==> src/rtl/pc_fetch_ctrl_if.sv <==
`default_nettype none
// ============================================================================
// Module      : pc_fetch_ctrl_if
// Description : Fetch-controller bundle (selector, control unit, imem, decode)
// Revision    : 1.0 - initial release
// ============================================================================
interface pc_fetch_ctrl_if;
    logic        start;
    logic [31:0] nextPC;
    logic        stall;
    logic        halt;
    logic        imem_ack;
    logic [31:0] imem_rdata;
    logic        imem_req;
    logic [31:0] imem_addr;
    logic [31:0] currentPC;
    logic [31:0] pcPlus4;
    logic [31:0] instruction;
    logic        instValid;
    logic        halted;
    logic        fetchError;

    modport master (
        input  start, nextPC, stall, halt, imem_ack, imem_rdata,
        output imem_req, imem_addr, currentPC, pcPlus4, instruction,
               instValid, halted, fetchError
    );

    modport slave (
        output start, nextPC, stall, halt, imem_ack, imem_rdata,
        input  imem_req, imem_addr, currentPC, pcPlus4, instruction,
               instValid, halted, fetchError
    );
endinterface
`default_nettype wire

==> src/rtl/pc_fetch_ctrl.sv <==
`default_nettype none
// ============================================================================
// Module      : pc_fetch_ctrl
// Description : PC register and req/ack instruction-fetch sequencer.
//               Optional macro PC_ALIGN_CHECK_EN: misaligned nextPC -> ERROR.
// Revision    : 1.0 - initial release
// ============================================================================
module pc_fetch_ctrl #(
    parameter logic [31:0] RESET_PC    = 32'h0000_0000,
    parameter int          ACK_TIMEOUT = 16            // 2..255
) (
    input  wire logic         CLK,
    input  wire logic         Reset,
    pc_fetch_ctrl_if.master   fetch_bus
);

    typedef enum logic [2:0] {
        ST_IDLE  = 3'd0,
        ST_FETCH = 3'd1,
        ST_ISSUE = 3'd2,
        ST_HALT  = 3'd3,
        ST_ERROR = 3'd4
    } state_t;

    localparam logic [7:0] c_timeout_last = 8'(ACK_TIMEOUT - 1);

    state_t      r_state, w_state_nxt;
    logic [31:0] r_pc, w_pc_nxt;
    logic [31:0] r_instr, w_instr_nxt;
    logic [7:0]  r_cnt, w_cnt_nxt;
    logic [31:0] w_pc_aligned;

    assign w_pc_aligned = fetch_bus.nextPC & 32'hFFFF_FFFC;

    always_ff @(posedge CLK) begin
        if (Reset) begin
            r_state <= ST_IDLE;
            r_pc    <= RESET_PC;
            r_instr <= 32'h0;
            r_cnt   <= 8'h0;
        end else begin
            r_state <= w_state_nxt;
            r_pc    <= w_pc_nxt;
            r_instr <= w_instr_nxt;
            r_cnt   <= w_cnt_nxt;
        end
    end

    always_comb begin
        w_state_nxt = r_state;
        w_pc_nxt    = r_pc;
        w_instr_nxt = r_instr;
        w_cnt_nxt   = r_cnt;
        case (r_state)
            ST_IDLE: begin
                if (fetch_bus.start) begin
                    w_state_nxt = ST_FETCH;
                    w_cnt_nxt   = 8'h0;
                end
            end
            ST_FETCH: begin
                // An ack on the final allowed cycle still completes the fetch
                if (fetch_bus.imem_ack) begin
                    w_instr_nxt = fetch_bus.imem_rdata;
                    w_cnt_nxt   = 8'h0;
                    w_state_nxt = ST_ISSUE;
                end else if (r_cnt == c_timeout_last) begin
                    w_state_nxt = ST_ERROR;
                end else begin
                    w_cnt_nxt = r_cnt + 8'd1;
                end
            end
            ST_ISSUE: begin
                if (fetch_bus.halt) begin
                    w_state_nxt = ST_HALT;
                end else if (!fetch_bus.stall) begin
`ifdef PC_ALIGN_CHECK_EN
                    if (fetch_bus.nextPC[1:0] != 2'b00) begin
                        w_state_nxt = ST_ERROR;
                    end else begin
                        w_pc_nxt    = w_pc_aligned;
                        w_cnt_nxt   = 8'h0;
                        w_state_nxt = ST_FETCH;
                    end
`else
                    w_pc_nxt    = w_pc_aligned;
                    w_cnt_nxt   = 8'h0;
                    w_state_nxt = ST_FETCH;
`endif
                end
            end
            ST_HALT:  w_state_nxt = ST_HALT;
            ST_ERROR: w_state_nxt = ST_ERROR;
            default:  w_state_nxt = ST_IDLE;
        endcase
    end

    assign fetch_bus.imem_req    = (r_state == ST_FETCH);
    assign fetch_bus.imem_addr   = r_pc;
    assign fetch_bus.currentPC   = r_pc;
    assign fetch_bus.pcPlus4     = r_pc + 32'd4;
    assign fetch_bus.instruction = r_instr;
    assign fetch_bus.instValid   = (r_state == ST_ISSUE);
    assign fetch_bus.halted      = (r_state == ST_HALT);
    assign fetch_bus.fetchError  = (r_state == ST_ERROR);

endmodule
`default_nettype wire

==> src/flat_wrapper.sv <==
// flat-port wrapper written by rule: the top's interface ports become plain ports
module pc_fetch_ctrl_flat 
#(
    parameter logic [31:0] RESET_PC    = 32'h0000_0000,
    parameter int          ACK_TIMEOUT = 16                     
)
  (CLK, Reset, fetch_bus_start, fetch_bus_nextPC, fetch_bus_stall, fetch_bus_halt, fetch_bus_imem_ack, fetch_bus_imem_rdata, fetch_bus_imem_req, fetch_bus_imem_addr, fetch_bus_currentPC, fetch_bus_pcPlus4, fetch_bus_instruction, fetch_bus_instValid, fetch_bus_halted, fetch_bus_fetchError);
  pc_fetch_ctrl_if fetch_bus_i ();
  input  wire logic CLK;
  input  wire logic Reset;
  input wire logic [$bits(fetch_bus_i.start)-1:0] fetch_bus_start;
  input wire logic [$bits(fetch_bus_i.nextPC)-1:0] fetch_bus_nextPC;
  input wire logic [$bits(fetch_bus_i.stall)-1:0] fetch_bus_stall;
  input wire logic [$bits(fetch_bus_i.halt)-1:0] fetch_bus_halt;
  input wire logic [$bits(fetch_bus_i.imem_ack)-1:0] fetch_bus_imem_ack;
  input wire logic [$bits(fetch_bus_i.imem_rdata)-1:0] fetch_bus_imem_rdata;
  output wire logic [$bits(fetch_bus_i.imem_req)-1:0] fetch_bus_imem_req;
  output wire logic [$bits(fetch_bus_i.imem_addr)-1:0] fetch_bus_imem_addr;
  output wire logic [$bits(fetch_bus_i.currentPC)-1:0] fetch_bus_currentPC;
  output wire logic [$bits(fetch_bus_i.pcPlus4)-1:0] fetch_bus_pcPlus4;
  output wire logic [$bits(fetch_bus_i.instruction)-1:0] fetch_bus_instruction;
  output wire logic [$bits(fetch_bus_i.instValid)-1:0] fetch_bus_instValid;
  output wire logic [$bits(fetch_bus_i.halted)-1:0] fetch_bus_halted;
  output wire logic [$bits(fetch_bus_i.fetchError)-1:0] fetch_bus_fetchError;
  assign fetch_bus_i.start = fetch_bus_start;
  assign fetch_bus_i.nextPC = fetch_bus_nextPC;
  assign fetch_bus_i.stall = fetch_bus_stall;
  assign fetch_bus_i.halt = fetch_bus_halt;
  assign fetch_bus_i.imem_ack = fetch_bus_imem_ack;
  assign fetch_bus_i.imem_rdata = fetch_bus_imem_rdata;
  assign fetch_bus_imem_req = fetch_bus_i.imem_req;
  assign fetch_bus_imem_addr = fetch_bus_i.imem_addr;
  assign fetch_bus_currentPC = fetch_bus_i.currentPC;
  assign fetch_bus_pcPlus4 = fetch_bus_i.pcPlus4;
  assign fetch_bus_instruction = fetch_bus_i.instruction;
  assign fetch_bus_instValid = fetch_bus_i.instValid;
  assign fetch_bus_halted = fetch_bus_i.halted;
  assign fetch_bus_fetchError = fetch_bus_i.fetchError;
  pc_fetch_ctrl #(.RESET_PC(RESET_PC), .ACK_TIMEOUT(ACK_TIMEOUT)) u_core (.CLK(CLK), .Reset(Reset), .fetch_bus(fetch_bus_i));
endmodule
==> config.mk <==
export PLATFORM = asap7
export DESIGN_NAME = pc_fetch_ctrl_flat
export DESIGN_NICKNAME = d
export VERILOG_FILES = /design/src/rtl/pc_fetch_ctrl_if.sv /design/src/rtl/pc_fetch_ctrl.sv /design/src/flat_wrapper.sv
export SDC_FILE = /design/constraint.sdc
export NUM_CORES = 1
export LEC_CHECK = 0
export BUFFER_PORTS_ARGS = -buffer_cell BUFx2_ASAP7_75t_R
export CORE_MARGIN = 1
export CORE_UTILIZATION = 49
export CORNER = TC
export DETAILED_ROUTE_END_ITERATION = 10
export HOLD_SLACK_MARGIN = 10.0
export PLACE_DENSITY = 0.92
export RECOVER_POWER = 25
export SYNTH_ARGS = -nofsm -noshare
export SYNTH_HDL_FRONTEND = slang
export SYNTH_SLANG_ARGS = --single-unit
==> constraint.sdc <==
# times in ps, capacitances in fF
create_clock -name CLK -period 480 [get_ports CLK]
set_clock_uncertainty 10 [all_clocks]
set_input_delay 120 -clock CLK [delete_from_list [all_inputs] [get_ports CLK]]
set_output_delay 120 -clock CLK [all_outputs]
set_load 2 [all_outputs]
# Word-level counts from Yosys, hierarchy flattened
# Cells that the tools add are included.
# op_classes
n_addsub,2
eq_ne,11
n_mux,12
n_bitwise,2
reduce_logical,6
# op_table
operator,count
two-way mux 8 bit,5
adder 32 x 3 -> 32 bit (second input constant),1
one-hot mux 8 bit (3 select lines),1
two-way mux 3 bit,5
one-hot mux 3 bit (5 select lines),1
adder 8 x 1 -> 8 bit (second input constant),1
== test 8 x 4 -> 1 bit (second input constant),1
== test 3 x 2 -> 1 bit (second input constant),2
!= test 2 bit (second input constant),3
!= test 3 bit (second input constant),2
AND reduction 3 bit,2
AND reduction 5 bit,1
== test 3 x 1 -> 1 bit (second input constant),1
== test 3 bit (second input constant),1
zero test 3 bit,1
!= test 3 x 2 -> 1 bit (second input constant),1
nonzero test 3 bit,1
NOT 1 bit,2
AND reduction 2 bit,1
# word_totals
ff_bits,73
input_bits,70
out_inout_bits,132
elab_cells,37

# Logic depth before layout (Yosys ltp)
# Gate-level depths: netlist of the first run.
# depth
ltp_word,4
ltp_mapped,7

# Least setup slack after synthesis of the first run
# Ideal clock, no wire load.
# synth_timing
path_type,register to output
startpoint,register u_core.r_pc[2] (netlist: u_core.fetch_bus.currentPC[2])
endpoint,output port fetch_bus_pcPlus4[21]
t_arrival_ps,340.0
t_required_ps,350.0
path_slack_ps,10.0
path_stages_with_launch,7
path_cell_list,DFFHQNx1 > OR4x1 > OR4x1 > OR5x2 > BUFx6f > OR3x1 > XNOR2x1
# synth_between
elab_chain_len,1
# synth_rtl
element,line,source
start: declaration,pc_fetch_ctrl.sv:28,"logic [31:0] r_pc, w_pc_nxt;"
start signal: assignment,pc_fetch_ctrl.sv:43,r_pc <= w_pc_nxt;
adder 32 x 3 -> 32 bit,pc_fetch_ctrl.sv:101,assign fetch_bus.pcPlus4 = r_pc + 32'd4;
end: declaration,flat_wrapper.sv:20,output wire logic [$bits(fetch_bus_i.pcPlus4)-1:0] fetch_bus_pcPlus4;
# Every way passes these cells.

# Final worst setup path of the first run
# layout_timing
startpoint,register u_core.r_pc[6] (netlist: u_core.fetch_bus.currentPC[6])
endpoint,output port fetch_bus_pcPlus4[25]
# Same word-level chain as after synthesis.

==> results.yml, run 1 <==
sta:
  finalHoldViolations: 0
  min_period_over_period: 1.06
  slew_headroom: 0.427
  finalWorstSetupSlack_ps: -26.4
  rsz0062_at_grt: "yes"
  slew_viol_final: 0
  finalSetupViolCount: 15
  fin_crit_ps: 506
  setup-tns-final_ps: -284
  whs_ps: 64.4
  fmax_mhz: 1970
  max_slew.worst_pin.slew_ps: 183
floorplan:
  ioPinCount: 202
  core_area_um2: 112
  die_w_um: 12.7
  die_area_um2: 161
  rows: 39
  die_height_um: 12.7
  start_util: 0.501
routing:
  drt-initial-drc-count: 132
  drt_wl_total_um: 1310
  dr.pass1.iters: 4
  vias: 4666
  wirelength_m2_um: 439
  drc: 0
  antenna_left: 0
  wl_per_cell_um: 1.81
  viasPerCell: 6.45
  wl_m4_um: 146
  wl_m3_um: 620
worst_hold_path:
  min_path_type: "in -> reg"
logic_synthesis:
  yosysUniqueCellTypes: 28
  netlist_area_um2: 56.1
  yosysSeqAreaShare: 0.380
  yosys_register_bits: 73
  syn_avg_cell_area_um2: 0.120
  postSynthCellCount: 469
  ys_warn_count: 1
setup_path:
  crit_path_start_kind: "flip-flop"
  worstPathMaxFanout: 8
  cp_slowest_cell: "OR5x2"
  crit_chain: "OR4x1 > OR4x1 > OR5x2 > OR4x1 > XNOR2x2 > BUFx6f"
  worstPathRequired_ps: 350
  cp-end-kind: "primary output"
  arrival_ps: 376
  critical_path_class: "reg -> out"
  slowest_delay_ps: 65
  crit_path_frequent_cell: "OR4x1"
status:
  status: "finished with violations"
  violations: "negative setup slack"
placement:
  place_congestion: 0.536
  dp.cells: 698
  io_buffers: 193
  hpwl_um: 1000
finish:
  utilization: 0.655
  area_growth_pct: 30.9
  final_cell_mix: "BUFx2, INVx1, DFFHQNx1"
  layout_commonest_cell: "BUFx2"
  n_fill_cell: 488
  n_antenna_cell: 0
  nets: 710
  stdcell_count: 723
  drive_gt1_frac: 0.527
clock_network:
  htree_levels: 3
  ctsHoldBuffers: 0
  tritoncts: "built"
  clock_path_buffers: 2
  cts.sinks: 73
  numCtsBuffers: 9
  clk_pin_slew_ps: 25
  insertion_delay_ps: 64
  cts_root_buffer: "BUFx4"
pwr:
  irDropWorstVdd_uv: 3400
  power-per-cell-area_nw_per_um2: 6750
  p_leak_nw: 79.9
  total_power_mw: 0.496
job:
  cap_violations: 0
global_route:
  track_usage: 0.0959
  globalRouteOverflowTotal: 0
  first_global_vias: 4550
  grt_first_pass_wirelength_um: 2070
  grt_max_degree: 61
==> layout make-up <==
type / count / area (um^2) / area share
repair buffers: 217 / 16.9 / 0.230
tie cells: 6 / 0.262 / 0.00358
well taps: 78 / 2.27 / 0.0310
clock buffers: 13 / 2.11 / 0.0288
clock inverters: 3 / 0.277 / 0.00378
flip-flops and latches: 73 / 21.3 / 0.290
inverters: 79 / 3.47 / 0.0473
multi-input cells: 254 / 26.8 / 0.365
==> per-layer routing <==
metal | track usage | share of wire | up-vias
M7 | 0 | 0 | -
M1 | - | - | 1841
M3 | 0.185 | 0.47 | 326
M5 | 0.0550 | 0.078 | 0
M4 | 0.0359 | 0.11 | 118
M6 | 0 | 0 | 0
M2 | 0.196 | 0.34 | 2381
==> cell usage after synthesis <==
cell type / count / share of area
BUFx2: 62 / 0.081
AND5x1: 1 / 0.0021
OR5x1: 1 / 0.0021
AND2x2: 13 / 0.020
INVx1: 79 / 0.062
DFFHQNx1: 73 / 0.38
AND4x1: 3 / 0.0055
AND3x1: 8 / 0.012
NOR2x1: 2 / 0.0031
XNOR2x2: 15 / 0.043
OR3x1: 26 / 0.041
OR2x2: 5 / 0.0078
OR5x2: 1 / 0.0023
OA211x2: 63 / 0.13
OR4x1: 15 / 0.027
NAND3x1: 1 / 0.0029
XNOR2x1: 5 / 0.016
XOR2x2: 1 / 0.0029
BUFx6f: 1 / 0.0026
TIELOx1: 1 / 0.00078
OAI21x1: 9 / 0.019
NAND2x1: 67 / 0.10
AO32x1: 3 / 0.0062
AO22x1: 1 / 0.0023
OA21x2: 7 / 0.013
AO21x1: 3 / 0.0047
AO33x2: 1 / 0.0026
AOI21x1: 2 / 0.0042
==> state kept, by name (all words and copies together), names as in the netlist <==
name	cells
u_core.fetch_bus.currentPC	30
u_core.r_state	3
u_core.r_cnt	8
u_core.fetch_bus.instruction	32
==> timing repair <==
action | in CTS | in global routing
gates cloned | 1 | 0
pin swaps | 16 | 7
gates resized for setup | 18 | 8
setup endpoints to repair | 16 | 15
setup buffers | 4 | 4
==> where the power goes <==
group          total, mW  switching [mW]  leakage [nW]  internal (mW)
registers          0.218          0.0132          16.1          0.205
clock network      0.159          0.0680          3.28         0.0909
logic              0.119          0.0578          60.5         0.0610
==> cell families (layout without fill, tap and decap cells) <==
kind of cell | Yosys count | after routing | share of synthesized area
flip-flops | 73 | 73 | 0.380
AND/OR/NAND/NOR | 143 | 144 | 0.231
other | 1 | 6 | 0.000780
AO/OA/AOI/OAI | 89 | 89 | 0.183
XOR/XNOR | 21 | 21 | 0.0614
buffers and inverters | 142 | 312 | 0.145
==> final timing paths <==
| kind | to | start | cells past startpoint | slack (ps) |
|---|---|---|---|---|
| worst min-delay path | u_core.r_cnt[7]$_SDFFE_PP0P_ | Reset | 2 | 64 |
| worst min register to register | u_core.r_state[1]$_SDFFE_PP0P_ | u_core.r_state[2]$_SDFFE_PP0P_ | 1 | 65 |
| worst max register to register | u_core.fetch_bus.currentPC[6]$_SDFFE_PP0P_ | u_core.r_state[1]$_SDFFE_PP0P_ | 6 | 137 |
| worst max-delay path | fetch_bus_pcPlus4[25] | u_core.fetch_bus.currentPC[6]$_SDFFE_PP0P_ | 6 | -26 |
==> metrics by stage <==
step / instance area, um^2 / setup slack (ps)
finish: 73.4 / -26.4
global route: 73.4 / -35.2
CTS: 72.6 / -23.5
detailed placement: 69.4 / 21.6
global placement: 69.4 / 24.0
floorplan: 56.3 / 10.0
==> worst max-delay path, delay by kind of cell (launching register included) <==
kind / cells / cell delay [ps]
xor gates and xnor gates: 1 / 32
and+or+nand+nor: 4 / 203
DFF: 1 / 58
buffers and inverters: 1 / 17
(Power assumes the default switching activity.)
==> run 2: changes to the inputs <==
GPL_ROUTABILITY_DRIVEN = 0   (was not set)
PLACE_DENSITY = 0.78   (was 0.92)
==> run 2 against run 1 <==
  * The flow finishes with violations (max-slew violations, negative setup slack)
  * Global-route usage shrank 0.30 points
  * Power is 4.7% lower
  * Core utilization fell by 0.60 points
  * Via count down 0.36%
  * Critical path depth is the same
  * Combinational power about the same
  * Final cell count down 0.83%
  * Critical path type unchanged
  * Sequential power barely moved
  * Setup slack gained 3.4 ps
  * Hold slack got worse by 1.1 ps
==> results.yml, run 2 (synthesized netlist as in run 1, its figures left out) <==
status:
  status: "finished with violations"
  violations: "max-slew violations, negative setup slack"
placement:
  dp.cells: 694
  hpwl_um: 952
  io_buffers: 193
  pre_cts_slack_ps: 17.8
finish:
  layout_commonest_cell: "BUFx2"
  stdcell_count: 717
  final_cell_mix: "BUFx2, INVx1, DFFHQNx1"
  drive_gt1_frac: 0.523
  nets: 704
  utilization: 0.649
  multiInputGateArea_um2: 26.8
  regArea_um2: 21.3
  largest_reg_flops: 32
  n_fill_cell: 572
  area_growth_pct: 29.7
  n_antenna_cell: 0
setup_path:
  worstPathRequired_ps: 350
  critical_path_class: "reg -> out"
  worstPathMaxFanout: 8
  crit_path_start_kind: "flip-flop"
  reg2reg_depth: 5
  cp-end-kind: "primary output"
  arrival_ps: 373
clock_network:
  cts_root_buffer: "BUFx4"
  tritoncts: "built"
  clock_path_buffers: 2
  insertion_delay_ps: 62
  htree_levels: 3
  clk_pin_slew_ps: 22
  cts.sinks: 73
  numCtsBuffers: 9
pwr:
  irDropWorstVdd_uv: 3120
  power-per-cell-area_nw_per_um2: 6500
  p_leak_nw: 78.9
global_route:
  track_usage: 0.0929
  first_global_vias: 4309
  grt_first_pass_wirelength_um: 1990
  grt_max_degree: 75
  globalRouteOverflowTotal: 0
sta:
  finalSetupViolCount: 15
  max_slew.worst_pin.slew_ps: 404
  finalHoldViolations: 0
  setup-tns-final_ps: -231
  slew_viol_final: 75
  finalWorstSetupSlack_ps: -23.0
  min_period_over_period: 1.05
  slew_headroom: -0.264
  fmax_mhz: 1990
  fin_crit_ps: 503
  rsz0062_at_grt: "yes"
  whs_ps: 63.3
routing:
  vias: 4649
  antenna_left: 0
  drt-initial-drc-count: 69
  dr.pass1.iters: 3
  drt_wl_total_um: 1260
  wl_per_cell_um: 1.76
  drc: 0
  viasPerCell: 6.48
floorplan:
  start_util: 0.501
  die_height_um: 12.7
  ioPinCount: 202
  die_area_um2: 161
  rows: 39
  die_w_um: 12.7
  core_area_um2: 112
worst_hold_path:
  min_path_type: "in -> reg"
  min_path_cells: 2
job:
  cap_violations: 0
run 2: cell count changes in the layout (fill, tap and decap cells not counted):
cell    previous run  this run
BUFx10             1         4
BUFx2            179       178
BUFx24             2         0
BUFx3             29        21
BUFx4f             1         0
BUFx6f             9        13
INVx1             78        79
INVx2              1         0
INVx5              2         1
OR5x1              2         1
OR5x2              1         2
run 2: metrics by stage:
stage	power, mW	instance area, um^2
after global routing	0.488	72.7
after global placement	0.341	69.2
after detailed placement	0.342	69.2
after CTS	0.474	72.5
after floorplan	0.308	56.3
final	0.472	72.7
run 2: area by class of cell:
type | count | area share
Clock buffer | 14 | 0.0249
Clock inverter | 2 | 0.00241
Inverter | 79 | 0.0475
Multi-Input combinational cell | 254 | 0.369
Sequential cell | 73 | 0.293
Tap cell | 78 | 0.0313
Tie cell | 6 | 0.00361
Timing Repair Buffer | 211 | 0.229
run 2: final timing paths:
path | from | endpoint | slack (ps)
setup / recovery | u_core.fetch_bus.currentPC[8]$_SDFFE_PP0P_ | fetch_bus_pcPlus4[31] | -23
setup reg to reg | u_core.r_state[0]$_SDFFE_PP0P_ | u_core.r_cnt[5]$_SDFFE_PP0P_ | 148
hold reg to reg | u_core.r_cnt[3]$_SDFFE_PP0P_ | u_core.r_cnt[3]$_SDFFE_PP0P_ | 65
hold / removal | Reset | u_core.r_cnt[4]$_SDFFE_PP0P_ | 63
run 2: metal layers:
layer	up-vias	global-route usage	routed length (um)
M7	-	0	0
M6	0	0	0
M5	0	0.0527	93
M4	117	0.0381	145
M3	332	0.166	556
M2	2370	0.203	465
M1	1830	-	-
run 2: what timing repair did:
action,in CTS,in global routing
setup buffers,6,0
hold buffers,0,0
resized for setup,24,4
pin swaps,16,4
gates cloned,1,0
endpoints found under the setup margin,16,16
run 2: power breakdown:
group	leakage, nW	total, mW	internal [mW]	switching (mW)
registers	16.1	0.218	0.205	0.0132
logic	60.2	0.118	0.0609	0.0572
clock network	2.58	0.136	0.0725	0.0637
run 2: critical path, cell delays in order (launching register included):
cell and delay (ps):
DFFHQNx1 56, OR4x1 46, OR4x1 49, OR5x2 66, OR4x1 45, XNOR2x2 32, BUFx6f 17
==> run 3: changes to the inputs <==
CORE_UTILIZATION = 50   (was 49)
CTS_BUF_LIST = BUFx8_ASAP7_75t_R   (was not set)
PLACE_DENSITY = 0.8   (was 0.78)
RECOVER_POWER = not set   (was 25)
clock period = 500 ps   (was 480 ps; I/O delays follow)
==> run 3 against run 2 <==
  * The run now ends clean
  * Setup slack improved by 25 ps
  * Die area decreased by 1.7%
  * Global-route usage decreased by 0.38 points
  * Power decreased by 3.1%
  * Clock-buffer cell count decreased by 4
  * Final cell count decreased by 0.84%
  * Non-clock buffer count decreased by 3
  * Sequential power decreased by 3%
  * Critical endpoint is now fetch_bus_pcPlus4[25]
  * Largest cell class unchanged
  * Highest routed layer unchanged
==> results.yml, run 3 (synthesized netlist as in run 1, its figures left out) <==
setup_path:
  critical_path_class: "reg -> out"
  r2r_setup_slack_ps: 160
  arrival_ps: 363
  reg2reg_from: "u_core.r_state[1]$_SDFFE_PP0P_"
  cp-end-kind: "primary output"
  crit_chain: "OR4x1 > OR4x1 > OR5x2 > BUFx6f > OR4x1 > XNOR2x2 > BUFx3"
  cp_slowest_cell: "DFFHQNx1"
  crit_path_start: "u_core.fetch_bus.currentPC[6]$_SDFFE_PP0P_"
  worstPathRequired_ps: 365
  r2r-end: "u_core.fetch_bus.currentPC[12]$_SDFFE_PP0P_"
  crit_path_end: "fetch_bus_pcPlus4[25]"
  slowest_delay_ps: 54
  crit_path_frequent_cell: "OR4x1"
  reg2reg_depth: 6
  crit_path_start_kind: "flip-flop"
  worstPathMaxFanout: 8
clock_network:
  htree_levels: 3
  clk_pin_slew_ps: 16
  numCtsBuffers: 9
  cts.sinks: 73
  cts_root_buffer: "BUFx8"
  insertion_delay_ps: 53
  tritoncts: "built"
  clock_path_buffers: 2
  ctsHoldBuffers: 0
finish:
  finalInstanceArea_um2: 71.6
  final_cell_mix: "BUFx2, INVx1, DFFHQNx1"
  area_growth_pct: 27.7
  n_antenna_cell: 0
  nets: 700
  layout_commonest_cell: "BUFx2"
  drive_gt1_frac: 0.520
  utilization: 0.663
  largest_reg_flops: 32
  stdcell_count: 711
global_route:
  grt_use_m3: 0.167
  grt_first_pass_wirelength_um: 1920
  grt_max_degree: 75
  track_usage: 0.0891
  first_global_vias: 4208
  grt-busiest-layer: "M2"
  m4_usage: 0.0419
  grtUsagem2: 0.188
  globalRouteOverflowTotal: 0
sta:
  min_period_over_period: 0.996
  finalHoldViolations: 0
  max_slew.worst_pin.slew_ps: 214
  rsz0062_at_grt: "yes"
  setup-tns-final_ps: 0
  fin_crit_ps: 498
  finalSetupViolCount: 0
  slew_headroom: 0.331
  fmax_mhz: 2010
  slew_viol_final: 0
routing:
  viasPerCell: 6.36
  wl_per_cell_um: 1.74
  drt-initial-drc-count: 126
  antenna_left: 0
  vias: 4525
  drc: 0
  dr.pass1.iters: 4
  drt_wl_total_um: 1230
placement:
  dp.cells: 688
  hpwl_um: 935
  place_area_um2: 68.7
  io_buffers: 193
pwr:
  irDropWorstVdd_uv: 2510
  power-per-cell-area_nw_per_um2: 6390
  p_leak_nw: 75.6
status:
  status: "finished, final reports clean"
floorplan:
  ioPinCount: 202
  core_area_um2: 108
  die_w_um: 12.6
  die_area_um2: 159
  rows: 38
  die_height_um: 12.6
  start_util: 0.519
worst_hold_path:
  min_path_type: "reg -> reg"
  min_path_cells: 2
job:
  cap_violations: 0
-- run 3: cell type report --
cell class | count | area (um^2)
Sequential cell | 73 | 21.3
Multi-Input combinational cell | 253 | 26.6
Inverter | 79 | 3.47
Tie cell | 6 | 0.262
Clock inverter | 6 | 0.408
Timing Repair Buffer | 208 | 15.6
Clock buffer | 10 | 1.75
Fill cell | 533 | 36.4
Tap cell | 76 | 2.22
-- run 3: timing repair --
item / in CTS / in global routing
gates resized for setup: 1 / 7
setup buffers: 6 / 0
gates cloned: 0 / 1
pin swaps: 1 / 2
endpoints found under the setup margin: 14 / 8
-- run 3: power by group --
group	internal, mW	switching [mW]	leakage, nW	total (mW)
sequential	0.198	0.0125	16.1	0.211
combinational	0.0573	0.0546	56.7	0.112
clock	0.0719	0.0635	2.80	0.135
total	0.327	0.131	75.6	0.458
-- run 3: metal layers --
metal  share of wire  routed length [um]  vias to the layer above
M7                 0                   0                        -
M4              0.12                 143                      112
M1                 -                   -                     1819
M6                 0                   0                        0
M2              0.36                 445                     2265
M3              0.45                 557                      329
M5             0.070                  86                        0
-- run 3: metrics by stage --
stage / hold slack [ps] / power (mW) / worst slack, ps
4_1_cts: 64.4 / 0.460 / 0.847
3_3_place_gp: 62.6 / 0.326 / 30.1
2_1_floorplan: 60.7 / 0.296 / 25.0
3_5_place_dp: 64.2 / 0.327 / 28.7
6_report: 64.3 / 0.458 / 2.25
5_1_grt: 67.4 / 0.471 / -6.47
-- run 3: worst min path at each step --
| stage | from | end | slack [ps] |
|---|---|---|---|
| 3_3_place_gp | u_core.r_cnt[3]$_SDFFE_PP0P_ | u_core.r_cnt[3]$_SDFFE_PP0P_ | 63 |
| 2_1_floorplan | u_core.r_cnt[3]$_SDFFE_PP0P_ | u_core.r_cnt[3]$_SDFFE_PP0P_ | 61 |
| 3_5_place_dp | u_core.r_cnt[3]$_SDFFE_PP0P_ | u_core.r_cnt[3]$_SDFFE_PP0P_ | 64 |
| 4_1_cts | u_core.r_cnt[3]$_SDFFE_PP0P_ | u_core.r_cnt[3]$_SDFFE_PP0P_ | 64 |
| 5_1_grt | u_core.r_cnt[3]$_SDFFE_PP0P_ | u_core.r_cnt[3]$_SDFFE_PP0P_ | 67 |
| 6_report | u_core.r_cnt[3]$_SDFFE_PP0P_ | u_core.r_cnt[3]$_SDFFE_PP0P_ | 64 |
-- run 3: critical path: cells and delay by family (launching register included) --
| family | cells | cell delay, ps |
|---|---|---|
| flops | 1 | 54 |
| buf+inv | 2 | 42 |
| xor+xnor | 1 | 31 |
| simple gates | 4 | 182 |
